### src/rtl/canvas_mem_arbiter.sv
// canvas_mem_arbiter: shares the canvas VRAM system-side port between the
// write-only drawing engine (requester A) and the read/write host (requester B).
// Arbitration is owner-hold with a bounded hold count. Memory controls are
// registered and B's read data comes back in order with a fixed latency.
// Optional feature macro: ARB_STATS_EN adds transfer/wait statistics counters
// and a synchronous stat_clr input.
module canvas_mem_arbiter #(
  parameter int ADDRW    = 16,
  parameter int DATAW    = 4,
  parameter int RAM_LAT  = 1,
  parameter int MAX_HOLD = 16
) (
  input  logic             clk_sys,
  input  logic             rst_sys,
  input  logic             a_valid,
  output logic             a_ready,
  input  logic [ADDRW-1:0] a_addr,
  input  logic [DATAW-1:0] a_data,
  input  logic             b_valid,
  output logic             b_ready,
  input  logic             b_we,
  input  logic [ADDRW-1:0] b_addr,
  input  logic [DATAW-1:0] b_data,
  output logic             b_rvalid,
  output logic [DATAW-1:0] b_rdata,
  output logic             mem_we,
  output logic             mem_re,
  output logic [ADDRW-1:0] mem_addr,
  output logic [DATAW-1:0] mem_din,
  input  logic [DATAW-1:0] mem_dout,
  output logic             busy
`ifdef ARB_STATS_EN
  ,
  input  logic             stat_clr,
  output logic [31:0]      stat_a_cnt,
  output logic [31:0]      stat_b_cnt,
  output logic [31:0]      stat_wait_cnt
`endif
);

  typedef enum logic {OWN_A = 1'b0, OWN_B = 1'b1} owner_t;

  localparam logic [7:0] MAX_HOLD_C = 8'(MAX_HOLD);

  owner_t             owner;
  logic [7:0]         hold_cnt;
  logic               own_valid;
  logic               oth_valid;
  logic               grant_own;
  logic               grant_oth;
  logic               a_fire;
  logic               b_fire;
  logic [RAM_LAT-1:0] rd_pipe;

  // Grant decision: the owner keeps the port until its hold budget runs out
  // while the other side waits; an idle owner hands over with no bubble.
  always_comb begin
    own_valid = (owner == OWN_A) ? a_valid : b_valid;
    oth_valid = (owner == OWN_A) ? b_valid : a_valid;
    grant_own = own_valid && ((hold_cnt < MAX_HOLD_C) || !oth_valid);
    grant_oth = !grant_own && oth_valid;
    a_ready   = (owner == OWN_A) ? grant_own : grant_oth;
    b_ready   = (owner == OWN_A) ? grant_oth : grant_own;
  end

  assign a_fire = a_valid && a_ready;
  assign b_fire = b_valid && b_ready;

  // Owner/hold state: count consecutive owner grants (saturating), restart at
  // one when ownership flips, and clear when nobody is granted.
  always_ff @(posedge clk_sys) begin
    if (rst_sys) begin
      owner    <= OWN_A;
      hold_cnt <= 8'd0;
    end else if (grant_own) begin
      hold_cnt <= (hold_cnt < MAX_HOLD_C) ? hold_cnt + 8'd1 : MAX_HOLD_C;
    end else if (grant_oth) begin
      owner    <= (owner == OWN_A) ? OWN_B : OWN_A;
      hold_cnt <= 8'd1;
    end else begin
      hold_cnt <= 8'd0;
    end
  end

  // Memory issue: register the granted transfer onto the VRAM port one cycle
  // after the handshake; address and data hold when nothing is issued.
  always_ff @(posedge clk_sys) begin
    if (rst_sys) begin
      mem_we   <= 1'b0;
      mem_re   <= 1'b0;
      mem_addr <= '0;
      mem_din  <= '0;
    end else begin
      mem_we <= a_fire || (b_fire && b_we);
      mem_re <= b_fire && !b_we;
      if (a_fire) begin
        mem_addr <= a_addr;
        mem_din  <= a_data;
      end else if (b_fire) begin
        mem_addr <= b_addr;
        mem_din  <= b_we ? b_data : '0;
      end
    end
  end

  // Read return: a token shifts alongside the VRAM latency so mem_dout is
  // captured exactly when the read issued RAM_LAT cycles earlier is valid.
  always_ff @(posedge clk_sys) begin
    if (rst_sys) begin
      rd_pipe  <= '0;
      b_rvalid <= 1'b0;
      b_rdata  <= '0;
    end else begin
      rd_pipe[0] <= mem_re;
      for (int i = 1; i < RAM_LAT; i++) begin
        rd_pipe[i] <= rd_pipe[i-1];
      end
      b_rvalid <= rd_pipe[RAM_LAT-1];
      if (rd_pipe[RAM_LAT-1]) begin
        b_rdata <= mem_dout;
      end
    end
  end

  assign busy = mem_we || mem_re || (|rd_pipe);

`ifdef ARB_STATS_EN
  logic wait_now;

  assign wait_now = (a_valid && !a_ready) || (b_valid && !b_ready);

  // Statistics: saturating per-requester transfer counts and waiting cycles;
  // a clear request wins over any increment in the same cycle.
  always_ff @(posedge clk_sys) begin
    if (rst_sys || stat_clr) begin
      stat_a_cnt    <= 32'd0;
      stat_b_cnt    <= 32'd0;
      stat_wait_cnt <= 32'd0;
    end else begin
      if (a_fire && (stat_a_cnt != 32'hFFFF_FFFF)) begin
        stat_a_cnt <= stat_a_cnt + 32'd1;
      end
      if (b_fire && (stat_b_cnt != 32'hFFFF_FFFF)) begin
        stat_b_cnt <= stat_b_cnt + 32'd1;
      end
      if (wait_now && (stat_wait_cnt != 32'hFFFF_FFFF)) begin
        stat_wait_cnt <= stat_wait_cnt + 32'd1;
      end
    end
  end
`endif

endmodule
### config.mk
export PLATFORM = asap7
export DESIGN_NAME = canvas_mem_arbiter
export DESIGN_NICKNAME = d
export VERILOG_FILES = /design/src/rtl/canvas_mem_arbiter.sv
export SDC_FILE = /design/constraint.sdc
export NUM_CORES = 1
export LEC_CHECK = 0
export ABC_AREA = 1
export BUFFER_PORTS_ARGS = -buffer_cell BUFx2_ASAP7_75t_R
export CORE_ASPECT_RATIO = 0.9
export CORE_MARGIN = 1
export CORE_UTILIZATION = 51
export CORNER = BC
export DETAILED_ROUTE_END_ITERATION = 7
export HOLD_SLACK_MARGIN = 5.0
export PLACE_DENSITY = 0.92
export RECOVER_POWER = 100
export SLEW_MARGIN = 10
export SYNTH_ARGS = -nofsm -noshare
export SYNTH_HDL_FRONTEND = slang
export SYNTH_SLANG_ARGS = --single-unit
export TNS_END_PERCENT = 30
### constraint.sdc
# times in ps, capacitances in fF
create_clock -name clk_sys -period 200 [get_ports clk_sys]
set_input_delay 0 -clock clk_sys [delete_from_list [all_inputs] [get_ports clk_sys]]
set_output_delay 0 -clock clk_sys [all_outputs]
set_load 2 [all_outputs]
After elaboration in Yosys (flattened, before gate mapping)
Cells that the tools add are included.
{"block": "op_classes", "n_addsub": 1, "n_lt_le_gt_ge": 1, "mux": 13, "bitwise_logic": 1, "n_reduce_logical": 15}
{"op": "$mux W16", "n": 2}
{"op": "$mux W8", "n": 2}
{"op": "$mux W4", "n": 3}
{"op": "$add A8 B1 Y8 const B", "n": 1}
{"op": "$lt A8 B5 Y1 const B", "n": 1}
{"op": "$logic_and A1 B1 Y1", "n": 6}
{"op": "$mux W1", "n": 6}
{"op": "$logic_or A1 B1 Y1", "n": 4}
{"op": "$logic_not A1 Y1", "n": 3}
{"op": "$reduce_and A2 Y1", "n": 1}
{"op": "$reduce_bool A2 Y1", "n": 1}
{"op": "$not A1 Y1", "n": 1}
{"block": "word_totals", "register_bits": 37, "input_bits": 49, "wordCells": 40}

Longest topological paths before layout
{"block": "logic_depth", "ltp_word": 10, "mapped_depth": 10, "depth_no_buf": 9}

Worst setup path before layout
OpenSTA, ideal clock, no wires.
{"block": "synth_path", "path_kind": "flip-flop to flip-flop", "start": "register owner", "end": "register mem_addr[0]", "setup_ps": 15.2, "arrival_ps": 174.0, "t_required_ps": 184.8, "slack_ps": 10.8, "path_stages_with_launch": 11, "synth_period_minus_slack_ps": 189.2, "cell_sequence": "DFFHQNx1 -> INVx4 -> NAND2x2 -> NAND2x2 -> NAND2x2 -> AOI21x1 -> NOR2x2 -> INVx4 -> BUFx12f -> NAND2x2 -> AOI21x1"}
{"block": "synth_between", "elab_chain_cells": 9, "word_cells_on_any_way": 13, "cone_classes": "mux (5); reduce/logical (8)"}
{"item": "from (decl)", "line": "45", "text": "owner_t owner;"}
{"item": "from (signal assigned)", "line": "78", "text": "owner <= (owner == OWN_A) ? OWN_B : OWN_A;"}
{"item": "$mux W1", "line": "59", "text": "oth_valid = (owner == OWN_A) ? b_valid : a_valid;"}
{"item": "$logic_not A1 Y1", "line": "60", "text": "grant_own = own_valid && ((hold_cnt < MAX_HOLD_C) || !oth_valid);"}
{"item": "$logic_or A1 B1 Y1", "line": "60"}
{"item": "$logic_and A1 B1 Y1", "line": "60"}
{"item": "$logic_not A1 Y1", "line": "61", "text": "grant_oth = !grant_own && oth_valid;"}
{"item": "$logic_and A1 B1 Y1", "line": "61"}
{"item": "$mux W1 (on tied branches)", "line": "62, 63"}
{"item": "$logic_and A1 B1 Y1 (on tied branches)", "line": "66, 67"}
{"item": "$mux W16 or $reduce_bool A2 Y1 (tied branches)"}
{"item": "to (signal assigned)", "line": "97", "text": "mem_addr <= a_addr;"}
{"item": "to (signal assigned)", "line": "100", "text": "mem_addr <= b_addr;"}
{"item": "to (decl)", "line": "28", "text": "output logic [ADDRW-1:0] mem_addr,"}
Parallel ways exist; a longest one is shown, timed or not.
A chain may end at the register's enable or synchronous reset.

Worst setup path in the final report
{"block": "layout_path", "start": "register owner", "end": "register mem_din[0]"}
{"block": "layout_between", "elab_chain_cells": 9, "word_cells_on_any_way": 13, "cone_classes": "mux (5); reduce/logical (8)"}
{"item": "$mux W1", "line": "59"}
{"item": "$logic_not A1 Y1", "line": "60"}
{"item": "$logic_or A1 B1 Y1", "line": "60"}
{"item": "$logic_and A1 B1 Y1", "line": "60"}
{"item": "$logic_not A1 Y1", "line": "61"}
{"item": "$logic_and A1 B1 Y1", "line": "61"}
{"item": "$mux W1 (on tied branches)", "line": "62, 63"}
{"item": "$logic_and A1 B1 Y1 (on tied branches)", "line": "66, 67"}
{"item": "$mux W4 or $reduce_bool A2 Y1 (tied branches)"}
{"item": "to (signal assigned)", "line": "98", "text": "mem_din <= a_data;"}
{"item": "to (signal assigned)", "line": "101", "text": "mem_din <= b_we ? b_data : '0;"}
{"item": "to (decl)", "line": "29", "text": "output logic [DATAW-1:0] mem_din,"}
Parallel ways exist; a longest one is shown, timed or not.

==> impl_results.rst <==
.. list-table::
   :header-rows: 1

   * - Metric
     - Value
   * - Number of nets still failing antenna checks after routing
     - 0
   * - Main flop type after synthesis
     - DFFHQNx1_ASAP7_75t_R
   * - Most used cell along the critical path
     - NAND2x2_ASAP7_75t_R
   * - Cell types with the largest area share after synthesis
     - DFFHQNx1_ASAP7_75t_R (38%), AOI21x1_ASAP7_75t_R (18%), NAND2x2_ASAP7_75t_R (12%), AO21x1_ASAP7_75t_R (6.7%), INVx1_ASAP7_75t_R (5.4%)
   * - Top library cells by usage in the layout, fill and taps aside
     - BUFx2_ASAP7_75t_R (221), AOI21x1_ASAP7_75t_R (45), DFFHQNx1_ASAP7_75t_R (36)
   * - Gate Count Post-Synth
     - between 200 and 250
   * - Total number of placement rows
     - 25
   * - Post-DR wirelength/cell
     - 2.20 um
   * - Standard cell core area
     - 52.9 sq um
   * - Number of unique standard cell types used by synthesis
     - 23
   * - Remaining routing DRC violations
     - 0
   * - Number of buffers inserted during clock tree synthesis
     - 5
   * - Worst Path Required
     - 232 ps
   * - Count of state elements after synthesis
     - 37
   * - Setup repair after global routing missed its margin
     - true
   * - Via count
     - 3120
   * - Count of buffers from port buffering
     - 78
   * - RR Endpoint
     - mem_din[0]
   * - First-pass GRT wire length
     - 1.39 mm
   * - Grt ovf
     - 0
   * - Launch instance of the worst register-to-register path
     - owner
   * - Yosys top cell area share
     - 0.378
   * - Number of synthesis warnings
     - 1
   * - Max Freq
     - 4740 MHz
   * - Worst-Skew Late Latency
     - 41 ps
   * - Final critical-path required period
     - ~210 ps
   * - Area delta synth->final
     - 71.2%
   * - Number of filler cells placed in the layout
     - 149
   * - End of the worst hold path
     - mem_din[3]
   * - Largest fanout on the critical path
     - 5
   * - DIE HEIGHT
     - 9.09 um
   * - Share of synthesized flip-flops with an asynchronous set or reset
     - 0
   * - CTS root buffer
     - BUFx2_ASAP7_75t_R
   * - Violations in the final reports
     - negative setup slack
   * - Final weighted congestion of routability-driven global placement
     - 0.519
   * - Total routing usage reported by global routing
     - 0.126
   * - Largest incremental delay on the critical path
     - 61 ps
   * - Transition time at the pin with the least slew margin
     - 73.7 ps
   * - Post-synthesis sequential area ratio
     - 0.378
   * - 1st-iter DRT viols
     - 47
   * - Placed wire-length estimate
     - roughly 430 um
   * - Power Density
     - 18300 nW/um^2
   * - Clock-pin transition on the worst setup and hold timing paths
     - 31 ps
   * - Arrival time of the worst setup path
     - 243 ps
   * - Crit share post-route
     - 1.05
   * - Commonest non-fill, non-tap cell in the layout
     - BUFx2_ASAP7_75t_R
   * - Status
     - finished, violations left
   * - Ordered list of cells on the worst path
     - INVx4, NAND2x2, NAND2x2, NAND2x2, AOI21x1, NOR2x2, BUFx6f, INVx6, BUFx3, NAND2x1, AOI21x1
   * - Pins Over Slew Limit
     - 0
   * - Finished Cell Area
     - about 50 sq um
   * - Endpoints failing setup
     - 23
   * - Width of the die
     - 9.88 um
   * - Type of the tightest min-delay check
     - in2reg
   * - Diodes inserted
     - 0
   * - Starting utilization of the core area
     - 0.540
   * - Number of vias per cell after detailed routing
     - 6.19
   * - Cell type with the highest aggregate area in the netlist
     - DFFHQNx1_ASAP7_75t_R
   * - Via count of the first global-routing pass
     - 2843
   * - TritonCTS Sinks
     - 37
   * - Maximum clock skew at final layout
     - ~2.9 ps
   * - Peak supply drop
     - 5.87 mV
   * - Final WS setup
     - -10.8 ps
   * - Layout cell share with drive strength beyond 1
     - 0.641
   * - Startpoint class of the critical path
     - register
   * - Cell depth of the worst flop-to-flop path
     - 11
   * - Nets
     - around 500
   * - Leak pwr
     - a little under 0.03 uW
   * - H-tree depth reported by CTS
     - 2
   * - Cell area after synthesis
     - 28.5 sq um
   * - Slack of the worst reg-to-reg path
     - -11 ps
   * - # Max-Cap Violations
     - 0
   * - Final hold violation count
     - 0
   * - Pin count of the biggest net entering global routing
     - 26
   * - Crit Path Class
     - reg2reg
   * - Worst slew margin
     - 0.770
   * - Post-Place Cell Area
     - 35.4 sq um
   * - Critical Path Slowest Stage Cell
     - DFFHQNx2_ASAP7_75t_R
   * - Top-Level Pins
     - 79
   * - Hold Path Stages
     - 5
   * - Total wire length after detailed routing
     - 1.11 mm
   * - Startpoint of the tightest hold check path
     - b_we
   * - Final hold slack
     - 4.87 ps
   * - Critical Path End Type
     - register
   * - Mean instance size in the synthesized netlist
     - between 0.1 and 0.15 sq um
   * - Die area
     - 89.9 sq um
   * - CTS tree
     - done
   * - Iteration count of the initial detailed-routing pass
     - 4
   * - Setup TNS
     - -189 ps
   * - Longest Clk Path Bufs
     - 2
-- per-stage QoR --
step / util / cells / total power (uW) / setup slack, ps
2_1_floorplan: - / 220 / 496 / 10.8
3_3_place_gp: 0.670 / 344 / 556 / 7.60
3_5_place_dp: 0.670 / 344 / 559 / 4.93
4_1_cts: 0.868 / 464 / 846 / -0.581
5_1_grt: 0.924 / 504 / 908 / -14.8
6_report: 0.924 / 504 / 895 / -10.8
-- power by group --
group | switching (uW) | total (uW) | internal (uW)
Sequential | 18.1 | 324 | 306
Combinational | 173 | 347 | 174
Clock | 116 | 225 | 108
Total | 307 | 895 | 588
-- sequential cells by signal, summed over array words and instances (netlist names) --
register  flops
mem_din       4
b_rdata       4
b_rvalid      1
mem_we        1
rd_pipe       1
mem_re        1
owner         1
hold_cnt      8
mem_addr     16
-- per-layer routing --
| layer | vias to the layer above | track usage | wire (um) |
|---|---|---|---|
| M1 | 1159 | - | - |
| M2 | 1616 | 0.222 | 294 |
| M3 | 276 | 0.302 | 629 |
| M4 | 69 | 0.0456 | 113 |
| M5 | 0 | 0.0379 | 71 |
| M6 | 0 | 0 | 0 |
| M7 | - | 0 | 0 |
-- what timing repair did --
item / 4_1_cts / 5_1_grt
setup buffers: 10 / 1
hold endpoints to repair: 32 / 20
hold buffers: 101 / 39
gates resized for setup: 22 / 1
gates cloned: 1 / 0
setup endpoints to repair: 2 / 23
pin swaps: 11 / 20
-- final cells by class --
class	instances	area (sq um)	area share
multi-input combinational	131	15.0	0.308
sequential	37	10.8	0.221
clock buffer	6	0.802	0.0164
clock inverter	2	0.175	0.00358
tap	50	1.46	0.0299
inverter	37	1.75	0.0358
tie	3	0.131	0.00269
timing repair buffer	238	18.7	0.383
-- cell usage after synthesis, types with 2 or more instances --
library cell and count:
AND3x1_ASAP7_75t_R 2, AND2x2_ASAP7_75t_R 5, OA21x2_ASAP7_75t_R 2, NAND2x1_ASAP7_75t_R 13, NAND2x2_ASAP7_75t_R 24, INVx4_ASAP7_75t_R 2
NOR2x1_ASAP7_75t_R 6, INVx1_ASAP7_75t_R 35, BUFx2_ASAP7_75t_R 8, DFFHQNx1_ASAP7_75t_R 37, OA211x2_ASAP7_75t_R 4, AND4x1_ASAP7_75t_R 2
OAI21x1_ASAP7_75t_R 2, AO21x1_ASAP7_75t_R 22, BUFx12f_ASAP7_75t_R 2, AOI21x1_ASAP7_75t_R 45
-- worst max path at each step --
stage,slack [ps],from,cells after the start,endpoint
2_1_floorplan,11,owner,10,mem_addr[0]
3_3_place_gp,8,owner,10,mem_addr[13]
3_5_place_dp,5,owner,8,mem_addr[9]
4_1_cts,-0.6,owner,8,a_ready
5_1_grt,-15,owner,11,mem_addr[7]
6_report,-11,owner,11,mem_din[0]
-- kinds of logic (layout without fill, tap and decap cells) --
family | Yosys count | after routing | synth area share
compound gates | 76 | 76 | 0.288
buf+inv | 49 | 283 | 0.106
flops | 37 | 37 | 0.378
other cells | 1 | 3 | 0.00153
simple gates | 55 | 55 | 0.226
-- worst max-delay path: cells and delay by family, from the launching register on --
family	cells	cell delay, ps
compound gates	2	25
simple gates	5	55
buf+inv	4	57
flops	1	61
No activity file was read; power rests on OpenSTA's default activity.
